[src/rtl/transpose_drain_fifo.sv]
// transpose_drain_fifo: output buffer behind the transpose stage.
// Every beat from the transpose stage is captured unconditionally and
// re-presented on a valid/ready interface with first-word fall-through.
// A block-granular credit (block_ready) lets the upstream issuer start an
// ELEMS-beat block only when the whole block is guaranteed to fit.
module transpose_drain_fifo #(
    parameter int DATA_SIZE = 8,
    parameter int ELEMS     = 4,
    parameter int BLOCKS    = 2,
    localparam int DEPTH    = BLOCKS * ELEMS,
    localparam int LW       = $clog2(DEPTH + 1)
) (
    input  logic                         clk,
    input  logic                         rstn,
    input  logic [DATA_SIZE*ELEMS-1:0]   in_data,
    input  logic                         in_valid,
    input  logic                         in_last,
    input  logic                         block_issue,
    output logic                         block_ready,
    output logic [DATA_SIZE*ELEMS-1:0]   out_data,
    output logic                         out_valid,
    output logic                         out_last,
    input  logic                         out_ready,
    output logic [LW-1:0]                level,
    output logic                         overflow
);

    // Counter width covers 0..DEPTH+ELEMS so no intermediate sum can wrap.
    localparam int CW = $clog2(DEPTH + ELEMS + 1);
    localparam int PW = (DEPTH > 1) ? $clog2(DEPTH) : 1;
    localparam int BW = DATA_SIZE * ELEMS;

    localparam logic [CW-1:0] DEPTH_C = CW'(DEPTH);
    localparam logic [CW-1:0] ELEMS_C = CW'(ELEMS);
    localparam logic [PW-1:0] LAST_P  = PW'(DEPTH - 1);

    logic [BW:0]    mem [DEPTH];
    logic [PW-1:0]  wr_ptr;
    logic [PW-1:0]  rd_ptr;
    logic [CW-1:0]  count;
    logic [CW-1:0]  pending;

    logic           push;
    logic           pop;
    logic           issue_ok;
    logic           consume;
    logic [CW-1:0]  count_next;
    logic [CW-1:0]  pending_next;

    // Handshake decode, credit and next-state arithmetic for the counters.
    always_comb begin
        out_valid    = (count != '0);
        pop          = out_valid && out_ready;
        push         = in_valid && ((count < DEPTH_C) || pop);
        // count + pending never exceeds DEPTH, so the sum form avoids underflow.
        block_ready  = (count + pending + ELEMS_C) <= DEPTH_C;
        issue_ok     = block_issue && block_ready;
        consume      = push && ((pending != '0) || issue_ok);
        count_next   = count + CW'(push) - CW'(pop);
        pending_next = pending + (issue_ok ? ELEMS_C : '0) - CW'(consume);
    end

    // First-word fall-through: the head entry is read straight from storage.
    always_comb begin
        out_data = mem[rd_ptr][BW-1:0];
        out_last = mem[rd_ptr][BW];
    end

    assign level = count[LW-1:0];

    // Storage array; contents are intentionally not cleared by reset.
    always_ff @(posedge clk) begin
        if (push) begin
            mem[wr_ptr] <= {in_last, in_data};
        end
    end

    // Pointers, occupancy, reservations and the sticky error flag.
    always_ff @(posedge clk) begin
        if (!rstn) begin
            wr_ptr   <= '0;
            rd_ptr   <= '0;
            count    <= '0;
            pending  <= '0;
            overflow <= 1'b0;
        end else begin
            if (push) begin
                wr_ptr <= (wr_ptr == LAST_P) ? '0 : wr_ptr + 1'b1;
            end
            if (pop) begin
                rd_ptr <= (rd_ptr == LAST_P) ? '0 : rd_ptr + 1'b1;
            end
            count   <= count_next;
            pending <= pending_next;
            if ((in_valid && !push) || (block_issue && !block_ready)) begin
                overflow <= 1'b1;
            end
        end
    end

endmodule

[config.mk]
export PLATFORM = asap7
export DESIGN_NAME = transpose_drain_fifo
export DESIGN_NICKNAME = d
export VERILOG_FILES = /design/src/rtl/transpose_drain_fifo.sv
export SDC_FILE = /design/constraint.sdc
export NUM_CORES = 1
export LEC_CHECK = 0
export ABC_AREA = 0
export BUFFER_PORTS_ARGS = -buffer_cell BUFx2_ASAP7_75t_R
export CAP_MARGIN = 40
export CORE_MARGIN = 1.5
export CORE_UTILIZATION = 42
export CORNER = BC
export CTS_CLUSTER_DIAMETER = 8
export DETAILED_ROUTE_END_ITERATION = 16
export PLACE_DENSITY = 0.71
export SYNTH_ARGS = -nofsm -noshare
export SYNTH_HDL_FRONTEND = slang
export SYNTH_SLANG_ARGS = --single-unit
export TNS_END_PERCENT = 5
[constraint.sdc]
# times in ps, capacitances in fF
create_clock -name clk -period 230 [get_ports clk]
set_input_delay 23 -clock clk [delete_from_list [all_inputs] [get_ports clk]]
set_output_delay 23 -clock clk [all_outputs]
set_load 5 [all_outputs]
### Yosys cells after proc, flatten, opt, wreduce, memory -nomap -nowiden

Memory sizes are Yosys's and may differ from the RTL's. A register that Yosys moved wholly into a read port is not among the register bits.
Index checks and enable logic that the tools add are counted.

| operators by class | value |
|---|---|
| add/sub/neg operators | 8 |
| $lt $le $gt $ge | 2 |
| equal/unequal tests | 2 |
| multiplexer cells | 7 |
| reduce and logical (&&, ||, !) cells | 13 |

Operators by type and width:

| cell | number |
|---|---|
| $mux 3 | 5 |
| $reduce_bool 4->1 | 2 |
| $sub 4x1->4 | 2 |
| $add 3x1->3 const B | 2 |
| $eq 3x3->1 const B | 2 |
| $logic_and 1x1->1 | 6 |
| $add 4x1->4 | 1 |
| $add 4x3->4 | 1 |
| $add 4x3->4 const B | 1 |
| $add 4x4->4 | 1 |
| $le 4x4->1 const B | 1 |
| $lt 4x4->1 const B | 1 |
| $logic_or 1x1->1 | 3 |
| $logic_not 1->1 | 2 |
| $mux 1 | 2 |

| storage, ports and cells | value |
|---|---|
| register bits | 15 |
| bits in writable memories | 264 |
| output and inout port bits | 40 |
| word-level logic and storage cells | 38 |
| memories kept | 1 |

Memories:

| name | depth | bits a word | rd ports | clocked after Yosys merged registers in | wr ports | line | source |
|---|---|---|---|---|---|---|---|
| mem | 8 | 33 | 1 | 1 | 1 | 37 | `logic [BW:0] mem [DEPTH];` |

### Depth between registers and ports, before layout

Gate-level depths: netlist of the first run.

| depth | value |
|---|---|
| word-level depth | 7 |
| mapped depth | 10 |
| mapped depth without buffers | 9 |

### Worst setup path before layout of the first run

Ideal clock, no wire load.

| path | value |
|---|---|
| path kind | register -> register |
| from | register count[3], in the netlist level[3] |
| to | register count[2], in the netlist level[2] |
| setup time | 15.0 ps |
| arrival | 219.1 ps |
| setup slack | -4.1 ps |
| stages on the path, launching flop included | 10 |
| buffers on the path | 0 |
| cells stage by stage | DFFHQNx1 > AND4x1 > OR2x2 > NOR2x1 > AOI21x1 > OR2x2 > FAx1 > XNOR2x2 > XNOR2x2 > AND2x2 |

| on the way | value |
|---|---|
| word-level cells in the longest chain between the ends | 6 |
| elaborated cells on any way between the ends | 7 |
| those cells by class | add/sub: 2; order compare: 1; reduce/logical: 4 |

Ends and longest elaborated chain:

| what | line | source |
|---|---|---|
| from (decl) | 40 | `logic [CW-1:0] count;` |
| from (signal assigned) | 93 | `count <= count_next;` |
| branches (longest 5 deep; another with $lt 4x4->1) | -- |  |
| $sub 4x1->4 (*) | 59 | `count_next = count + CW'(push) - CW'(pop);` |

Mark *: on every way between the ends.
A chain may end at the register's enable or synchronous reset.

==> results_dict.tcl, run 1 <==
set metrics [dict create \
    drt_pass1_iterations 4 \
    maxCapViolCount 0 \
    synth_top_cell_area_share 0.4383 \
    drc 0 \
    crit_path_end_kind "output pin" \
    worst_path_largest_cell_delay_ps 48 \
    core_area_um2 439.0 \
    grt-ovfl-total 0 \
    total_leakage_power_uw 0.1453 \
    hpwl_mm 2.285 \
    grt_start_max_net_pins 61 \
    critPathCapture "out_data[1]" \
    report.final.hold_viol_count 0 \
    worst_ir_drop_vdd_mv 10.39 \
    violations_in_the_final_reports "negative setup slack" \
    outcome "finished, violations left" \
    cp_num_cells 8 \
    numPortBuffers 77 \
    synth.cell_area_um2 187.6 \
    cts_buffers 35 \
    die_h_um 24.14 \
    postLayoutSetupSlackWorst_ps -54.53 \
    max_slew.worst_pin.slew_ps 91.91 \
    fin_worst_skew_ps 4.952 \
    critPathMaxFanout 8 \
    r2r_slack_ps 5 \
    r2r-start "level[3]$_SDFF_PN0_" \
    post-route-period-util 1.237 \
    critPathBufInv 4 \
    cts_tree "done" \
    wire_length_of_the_first_global_routing_pass_mm 5.892 \
    syn_inst 1490 \
    dpl_cell_area_um2 196.5 \
    fmaxAchievable_mhz 3515 \
    finalWeightedCongestion 0.5353 \
    synth.lib_cells_used.distinct 31 \
    part_of_the_yosys_area_used_for_sequential_elements 0.4383 \
    antenna_left 0 \
    drtIter0Drc 252 \
    timing.final.max_slew_violations 0 \
    path_delay_family "buffers and inverters" \
    n_antenna_cell 0 \
    sum_of_routed_wire_length_over_all_layers_mm 3.783 \
    worst_ep_required_time_ps 207 \
    clkTransAtPathRegs_ps 12 \
    layout.nets 1743 \
    worst_skew_pair.late_latency_ps 71 \
    yosysWarnings 1 \
    report.final.setup_viol 34 \
    setup_total_negative_slack_ps -1705 \
    filler_cell_count_in_the_final_layout 2105 \
    grt_setup_unrepaired "true" \
    crit_slowest_cell "DFFHQNx3_ASAP7_75t_R" \
    synth-seq-cells 282 \
    cts.root.buffer_cell "BUFx4_ASAP7_75t_R" \
    netlist_top_cells_area "DFFHQNx1_ASAP7_75t_R (44%), AO21x1_ASAP7_75t_R (14%), NOR2x1_ASAP7_75t_R (13%), OA211x2_ASAP7_75t_R (6.3%), NAND2x1_ASAP7_75t_R (4.9%)" \
    layout.core_utilization 0.5037 \
    routedWlPerCell_um 2.012 \
    synth_top_flop_cell "DFFHQNx1_ASAP7_75t_R" \
    die_width_um 24.14 \
    min_path_type "in -> reg" \
    global_route_usage_sum 0.07482 \
    initial_utilization 0.4274 \
    finalCriticalPeriod_ps 284.5 \
    clock_path_buffers 3 \
    drive_above_1_share 0.3308 \
    rows 77 \
    via_count 13050 \
    postLayoutCellArea_um2 221.1 \
    power_density_nw_per_um2 35670 \
    htree_levels 2 \
    floorplan_die_area_um2 582.5 \
    critPathArrivalTime_ps 262 \
    ys_async_sr_fraction 0 \
    via_count_of_the_first_global_routing_pass 12080 \
    cp_common_cell "BUFx6f_ASAP7_75t_R" \
    area.growth.synth_to_final_pct 17.86 \
    r2r_cells 8 \
    synthesized_net_count 1529 \
    cp_cell_sequence "BUFx6f > BUFx6f > BUFx16f > NAND2x1 > OA211x2 > OR3x1 > OA21x2 > BUFx6f" \
    drt-vias-per-instance 6.939 \
    crit_type "reg -> out" \
    cts.sinks 282 \
    yosysTopAreaCell "DFFHQNx1_ASAP7_75t_R" \
    ioPinCount 78 \
    start_kind "register" \
    slew_headroom 0.7128 \
    crit-reg2reg-capture "mem[6][0]$_DFFE_PP_" \
    syn-mean-instance-area_um2 0.1259 \
]
cell type report:
type,count,area [µm²],share of cell area
inverter,118,5.205,0.02354
clock buffer,58,8.354,0.03778
sequential,282,82.29,0.3721
timing repair buffer,290,28.55,0.1291
tap,154,4.491,0.02031
multi-input combinational,977,92.12,0.4166
clock inverter,1,0.1166,0.0005275
where the power goes:
group	switching [µW]	internal (µW)	total [µW]
sequential	381	2670	3050
clock	665	886	1550
combinational	1390	1890	3290
stage by stage:
| stage | std cells | hold slack, ps | total power, µW | worst slack (ps) |
|---|---|---|---|---|
| after floorplan | 1490 | 22.46 | 5474 | 2.516 |
| after global placement | 1667 | 46.77 | 5910 | 10.75 |
| after detailed placement | 1667 | 47.14 | 5933 | 10.24 |
| after CTS | 1867 | 2.178 | 7704 | -53.48 |
| after global routing | 1880 | 1.418 | 8134 | -64.40 |
| final | 1880 | 5.923 | 7887 | -54.53 |
layout by cell type (no fill, tap or decap), types with 3 or more instances in the layout:
cell type	netlist	final
AO21x1_ASAP7_75t_R	298	298
DFFHQNx1_ASAP7_75t_R	282	279
NOR2x1_ASAP7_75t_R	271	268
BUFx2_ASAP7_75t_R	94	194
INVx1_ASAP7_75t_R	117	115
NAND2x1_ASAP7_75t_R	105	102
OA211x2_ASAP7_75t_R	102	102
BUFx6f_ASAP7_75t_R	4	46
OA21x2_ASAP7_75t_R	41	41
BUFx3_ASAP7_75t_R	14	38
OR2x2_ASAP7_75t_R	37	37
OAI21x1_ASAP7_75t_R	36	36
OR3x1_ASAP7_75t_R	35	34
BUFx8_ASAP7_75t_R	0	33
BUFx4f_ASAP7_75t_R	1	15
BUFx12f_ASAP7_75t_R	0	12
AND2x2_ASAP7_75t_R	11	11
AND3x1_ASAP7_75t_R	15	11
XNOR2x2_ASAP7_75t_R	6	6
BUFx4_ASAP7_75t_R	0	5
INVx2_ASAP7_75t_R	1	3
NOR2x2_ASAP7_75t_R	0	3
NAND2x2_ASAP7_75t_R	0	3
AND4x2_ASAP7_75t_R	1	3
AND3x2_ASAP7_75t_R	0	3
cell families after synthesis:
kind of cell | after synthesis | share of synthesized area
AOI/OAI and AO/OA | 481 | 0.2502
DFF | 282 | 0.4383
xor gates and xnor gates | 9 | 0.007771
and+or+nand+nor | 486 | 0.2282
buffers and inverters | 231 | 0.07437
adders and majority gates | 1 | 0.001088
Yosys cell counts, types with 2 or more instances:
cell type	count
OR4x1_ASAP7_75t_R	2
AOI21x1_ASAP7_75t_R	2
OA211x2_ASAP7_75t_R	102
OAI21x1_ASAP7_75t_R	36
NAND2x1_ASAP7_75t_R	105
BUFx2_ASAP7_75t_R	94
OR2x2_ASAP7_75t_R	37
XNOR2x2_ASAP7_75t_R	6
INVx1_ASAP7_75t_R	117
AND4x1_ASAP7_75t_R	4
DFFHQNx1_ASAP7_75t_R	282
OR5x1_ASAP7_75t_R	2
OR3x1_ASAP7_75t_R	35
AO21x1_ASAP7_75t_R	298
AND2x2_ASAP7_75t_R	11
OA21x2_ASAP7_75t_R	41
NOR2x1_ASAP7_75t_R	271
XOR2x2_ASAP7_75t_R	2
BUFx6f_ASAP7_75t_R	4
BUFx3_ASAP7_75t_R	14
AND3x1_ASAP7_75t_R	15
worst min path at each step:
stage | depth (start not counted) | end | from | slack, ps
2_1_floorplan | 1 | register | rstn | 22
3_3_place_gp | 2 | rd_ptr[1]$_SDFFE_PN0P_ | rd_ptr[1]$_SDFFE_PN0P_ | 47
3_5_place_dp | 2 | rd_ptr[1]$_SDFFE_PN0P_ | rd_ptr[1]$_SDFFE_PN0P_ | 47
4_1_cts | 5 | pending[2]$_SDFF_PN0_ | block_issue | 2
5_1_grt | 5 | pending[2]$_SDFF_PN0_ | block_issue | 1
6_report | 5 | pending[2]$_SDFF_PN0_ | block_issue | 6
worst reg2reg max path: stages (launching register included):
cell and delay, ps:
DFFHQNx2_ASAP7_75t_R 45, BUFx3_ASAP7_75t_R 19, OA21x2_ASAP7_75t_R 25, AND2x2_ASAP7_75t_R 23, AND3x2_ASAP7_75t_R 26, BUFx3_ASAP7_75t_R 31
NOR2x1_ASAP7_75t_R 19, AO21x1_ASAP7_75t_R 17, BUFx2_ASAP7_75t_R 13
repair_timing:
item                                    in CTS  in global routing
pin swaps                                   16                 21
hold buffers                               140                  0
endpoints found under the setup margin      34                 36
resized for setup                           59                 56
setup buffers                                1                  6
endpoints found under the hold margin      281                  0
cloned                                       0                  7
metal layers:
metal	share of wire	routed length, µm	vias up	global-route usage
M4	0.081	307	89	0.01779
M5	0.026	98	0	0.01574
M1	-	-	5345	-
M6	0	0	0	0
M2	0.41	1543	7061	0.1770
M7	0	0	-	0
M3	0.48	1833	550	0.1531
sequential cells by signal (all words and copies together) (netlist names), named ones only:
signal / cells
mem: 264
wr_ptr: 3
pending: 4
overflow: 1
level: 4
rd_ptr: 3
Power figures use the tool's default switching activity.
==> run 2, diff against run 1 <==
Settings changed: BUFFER_PORTS_ARGS -buffer_cell BUFx2_ASAP7_75t_R to -buffer_cell BUFx3_ASAP7_75t_R, SETUP_SLACK_MARGIN from default to 2.0.
==> results_dict.tcl, run 2 (synthesis gave the netlist of run 1 again) <==
set metrics [dict create \
    outcome "finished, violations left" \
    violations_in_the_final_reports "negative setup slack" \
    core_area_um2 439.0 \
    area.growth.synth_to_final_pct 16.84 \
    hpwl_mm 2.251 \
    grt-ovfl-total 0 \
    cts.root.buffer_cell "BUFx4_ASAP7_75t_R" \
    worst_skew_pair.late_latency_ps 71 \
    post-route-period-util 1.272 \
    worst_path_largest_cell_delay_ps 55 \
    wire_length_of_the_first_global_routing_pass_mm 5.909 \
    finalWeightedCongestion 0.5439 \
    total_leakage_power_uw 0.1422 \
    slew_headroom 0.7430 \
    floorplan_die_area_um2 582.5 \
    worst_ir_drop_vdd_mv 10.05 \
    grt_setup_unrepaired "true" \
    path_delay_family "compound AO/OA/AOI/OAI gates" \
    cts_buffers 35 \
    maxCapViolCount 0 \
    layout.core_utilization 0.4994 \
    die_h_um 24.14 \
    layout_commonest_cell "AO21x1_ASAP7_75t_R" \
    layout.cells.most_common_list "AO21x1_ASAP7_75t_R (298), DFFHQNx1_ASAP7_75t_R (279), NOR2x1_ASAP7_75t_R (268)" \
    htree_levels 2 \
    via_count 13020 \
    layout.nets 1725 \
    layout.cells.non_filler 1862 \
    crit_slowest_cell "DFFHQNx2_ASAP7_75t_R" \
    max_slew.worst_pin.slew_ps 82.24 \
    placed_cells_incl_taps 1655 \
    max_reg_flops 264 \
    die_width_um 24.14 \
    drtIter0Drc 267 \
    finalCriticalPeriod_ps 292.5 \
    drc 0 \
    n_antenna_cell 0 \
    clkTransAtPathRegs_ps 12 \
    antenna_left 0 \
    drt-vias-per-instance 6.995 \
    finalPower_uw 7904 \
    min_path_type "in -> reg" \
    routedWlPerCell_um 2.028 \
    critPathMaxFanout 46 \
    initial_utilization 0.4274 \
    timing.final.max_slew_violations 0 \
    crit_path_end_kind "output pin" \
    sum_of_routed_wire_length_over_all_layers_mm 3.777 \
    registers.top_by_ff_count "mem" \
    global_route_usage_sum 0.07538 \
    report.final.setup_viol 34 \
    cts.sinks 282 \
    drt_pass1_iterations 4 \
    rows 77 \
    pre_cts_ws_ps 10.17 \
    start_kind "register" \
    fin_worst_skew_ps 4.915 \
    cts_tree "done" \
    fmaxAchievable_mhz 3419 \
    report.final.hold_viol_count 0 \
    grt_start_max_net_pins 56 \
    critPathBufInv 2 \
    crit_type "reg -> out" \
    via_count_of_the_first_global_routing_pass 11900 \
    critPathArrivalTime_ps 269 \
    clock_path_buffers 3 \
    drive_above_1_share 0.3208 \
    cp_cell_sequence "BUFx10 > OA211x2 > OR3x1 > OA21x2 > BUFx6f" \
    postLayoutSetupSlackWorst_ps -62.46 \
    ioPinCount 78 \
    numPortBuffers 77 \
    worst_ep_required_time_ps 207 \
    power_density_nw_per_um2 36060 \
]
## run 2: changes by cell type in the layout (fill, tap and decap cells not counted), sizes merged
cell | previous run | this run
INV | 119 | 120
BUF | 348 | 329
## run 2: path summary, 6_finish.rpt
check | from | end | slack, ps | cells past startpoint
setup reg to reg | level[3]$_SDFF_PN0_ | mem[1][24]$_DFFE_PP_ | 7 | 9
setup / recovery | register | out_data[11] | -62 | 5
hold / removal | rstn | wr_ptr[1]$_SDFFE_PN0P_ | 4 | 4
hold reg to reg | mem[1][13]$_DFFE_PP_ | mem[1][13]$_DFFE_PP_ | 47 | 2
## run 2: cell type report
cell class	instances	area, µm²
inverters	118	5.190
repair buffers	272	26.49
clock inverters	2	0.1750
flip-flops and latches	282	82.29
multi-input cells	977	91.71
well taps	154	4.491
clock buffers	57	8.865
fillers	2098	219.8
## run 2: per-layer routing
metal  GRT usage  wire length, µm  vias up
M4       0.01937              323       90
M5       0.01377               79        0
M7             0                0        -
M2        0.1820             1569     7019
M1             -                -     5310
M3        0.1517             1805      605
M6             0                0        0
## run 2: power breakdown
part	internal, µW	switching (µW)
registers	2670	388
clock network	977	672
logic	1840	1360
total	5480	2420
## run 2: timing repair
action,CTS,global route
hold endpoints to repair,282,0
cloned,2,4
resized for setup,44,35
setup buffers,0,1
hold buffers,141,0
pin swaps,2,19
setup endpoints to repair,34,50
## run 2: tightest hold or removal path: stages
cell and delay [ps]:
BUFx2_ASAP7_75t_R 10, BUFx3_ASAP7_75t_R 11, BUFx2_ASAP7_75t_R 24, AND3x1_ASAP7_75t_R 16
## run 2: per-stage QoR
step                instance area [µm²]  setup TNS [ps]  hold WS, ps
global route                      219.2           -2047       0.2943
detailed placement                196.1               0        44.33
floorplan                         187.7               0        22.46
finish                            219.2           -1822        3.732
CTS                               217.1           -1707       0.3010
global placement                  196.1               0        44.07
==> run 3, diff against run 2 <==
Settings changed: PLACE_DENSITY 0.71 to default, PLACE_DENSITY_LB_ADDON from default to 0.05.
==> results_dict.tcl, run 3 (synthesis gave the netlist of run 1 again) <==
set metrics [dict create \
    outcome "finished, violations left" \
    violations_in_the_final_reports "negative setup slack" \
    layout.cells.most_common_list "AO21x1_ASAP7_75t_R (298), DFFHQNx1_ASAP7_75t_R (279), NOR2x1_ASAP7_75t_R (268)" \
    p_int_uw 5367 \
    clock_path_buffers 3 \
    worst_ep_required_time_ps 207 \
    total_leakage_power_uw 0.1448 \
    initial_utilization 0.4274 \
    antenna_left 0 \
    cts_buffers 37 \
    seqPwrFrac 0.393 \
    maxCapViolCount 0 \
    hold_slack_ps 8.784 \
    layout.nets 1756 \
    slew_headroom 0.7292 \
    routedWlPerCell_um 2.164 \
    floorplan_die_area_um2 582.5 \
    layout.core_utilization 0.5033 \
    htree_levels 2 \
    pwr-share-clk 0.199 \
    n_antenna_cell 0 \
    rows 77 \
    global_route.usage.m2 0.2054 \
    cts.root.buffer_cell "BUFx4_ASAP7_75t_R" \
    swShare 0.3095 \
    crit_path_end_kind "output pin" \
    global_route_usage_sum 0.08320 \
    min_path_type "in -> reg" \
    cts_tree "done" \
    max_slew.worst_pin.slew_ps 86.64 \
    wirelength_m2_mm 1.843 \
    max_reg_flops 264 \
    m4_wl_post_dr_um 233 \
    grt_start_max_net_pins 49 \
    drt_pass1_iterations 4 \
    finalCriticalPeriod_ps 285.0 \
    grt_busiest_layer "M2" \
    critPathArrivalTime_ps 262 \
    layout_commonest_cell "AO21x1_ASAP7_75t_R" \
    drc 0 \
    via_count_of_the_first_global_routing_pass 12140 \
    finalPower_uw 7772 \
    finalWeightedCongestion 0.5308 \
    die_width_um 24.14 \
    grt-ovfl-total 0 \
    postLayoutCellArea_um2 220.9 \
    drive_above_1_share 0.3310 \
    timing.final.max_slew_violations 0 \
    postLayoutSetupSlackWorst_ps -55.05 \
    crit_type "reg -> out" \
    dpl_cell_area_um2 198.8 \
    global_route.usage.m3 0.1620 \
    fmaxAchievable_mhz 3508 \
    die_h_um 24.14 \
    critPathMaxFanout 24 \
    worst_ir_drop_vdd_mv 11.96 \
    core_area_um2 439.0 \
    report.final.setup_viol 34 \
    ioPinCount 78 \
    power_density_nw_per_um2 35180 \
    registers.top_by_ff_count "mem" \
    drtIter0Drc 284 \
    m3_wirelength_mm 1.882 \
    netSwitchingPower_uw 2405 \
    cts.sinks 282 \
    comb_power_share 0.409 \
    fin_worst_skew_ps 3.798 \
    hpwl_mm 2.500 \
    via_count 13020 \
    global_route.usage.m4 0.01727 \
    wire_length_of_the_first_global_routing_pass_mm 6.336 \
    report.final.hold_viol_count 0 \
    sum_of_routed_wire_length_over_all_layers_mm 4.086 \
    area.growth.synth_to_final_pct 17.77 \
    drt-vias-per-instance 6.896 \
    numPortBuffers 77 \
    post-route-period-util 1.239 \
    worst_skew_pair.late_latency_ps 71 \
    clkTransAtPathRegs_ps 11 \
    start_kind "register" \
    grt_setup_unrepaired "true" \
]
==> run 3: layer usage <==
layer	share of wire	vias to the layer above
M5	0.031	2
M7	0	-
M2	0.45	7132
M1	-	5366
M3	0.46	420
M4	0.057	100
M6	0	0
==> run 3: cell type report <==
class / instances / area [µm²]
inverters: 118 / 5.220
clock buffers: 56 / 8.238
well taps: 154 / 4.491
flip-flops and latches: 282 / 82.30
fillers: 2386 / 218.0
repair buffers: 301 / 28.99
multi-input cells: 977 / 91.71
==> run 3: path summary, 6_finish.rpt <==
path,from,end,slack (ps),cells past startpoint
setup / recovery,register,out_data[26],-55,6
hold reg to reg,mem[1][13]$_DFFE_PP_,mem[1][13]$_DFFE_PP_,47,2
hold / removal,in_last,mem[2][32]$_DFFE_PP_,9,5
setup reg to reg,level[3]$_SDFF_PN0_,mem[6][11]$_DFFE_PP_,12,7
==> run 3: worst max-delay path: stages (launching register included) <==
cell	delay, ps
DFFHQNx3_ASAP7_75t_R	57
BUFx24_ASAP7_75t_R	25
NAND2x1_ASAP7_75t_R	9
OA211x2_ASAP7_75t_R	29
OR3x1_ASAP7_75t_R	22
OA21x2_ASAP7_75t_R	15
BUFx6f_ASAP7_75t_R	15
==> run 3: through the flow <==
step,std cells,setup TNS (ps),worst slack (ps)
2_1_floorplan,1490,0,2.516
3_3_place_gp,1681,0,7.822
3_5_place_dp,1681,0,8.540
4_1_cts,1884,-1735,-52.76
5_1_grt,1888,-2057,-63.83
6_report,1888,-1696,-55.05
==> run 3: timing repair <==
item	CTS	global route
setup endpoints to repair	34	38
cloned	3	1
pin swaps	3	8
hold buffers	142	0
gates resized for setup	35	25
setup buffers	2	3
endpoints found under the hold margin	282	0
==> run 3: power groups by stage <==
stage	Clock, µW	Sequential (µW)	Combinational [µW]
after floorplan	0	3070	2410
after global placement	0	3110	2890
after detailed placement	0	3100	2890
after CTS	1570	3050	3130
after global routing	1640	3080	3330
final	1540	3050	3180
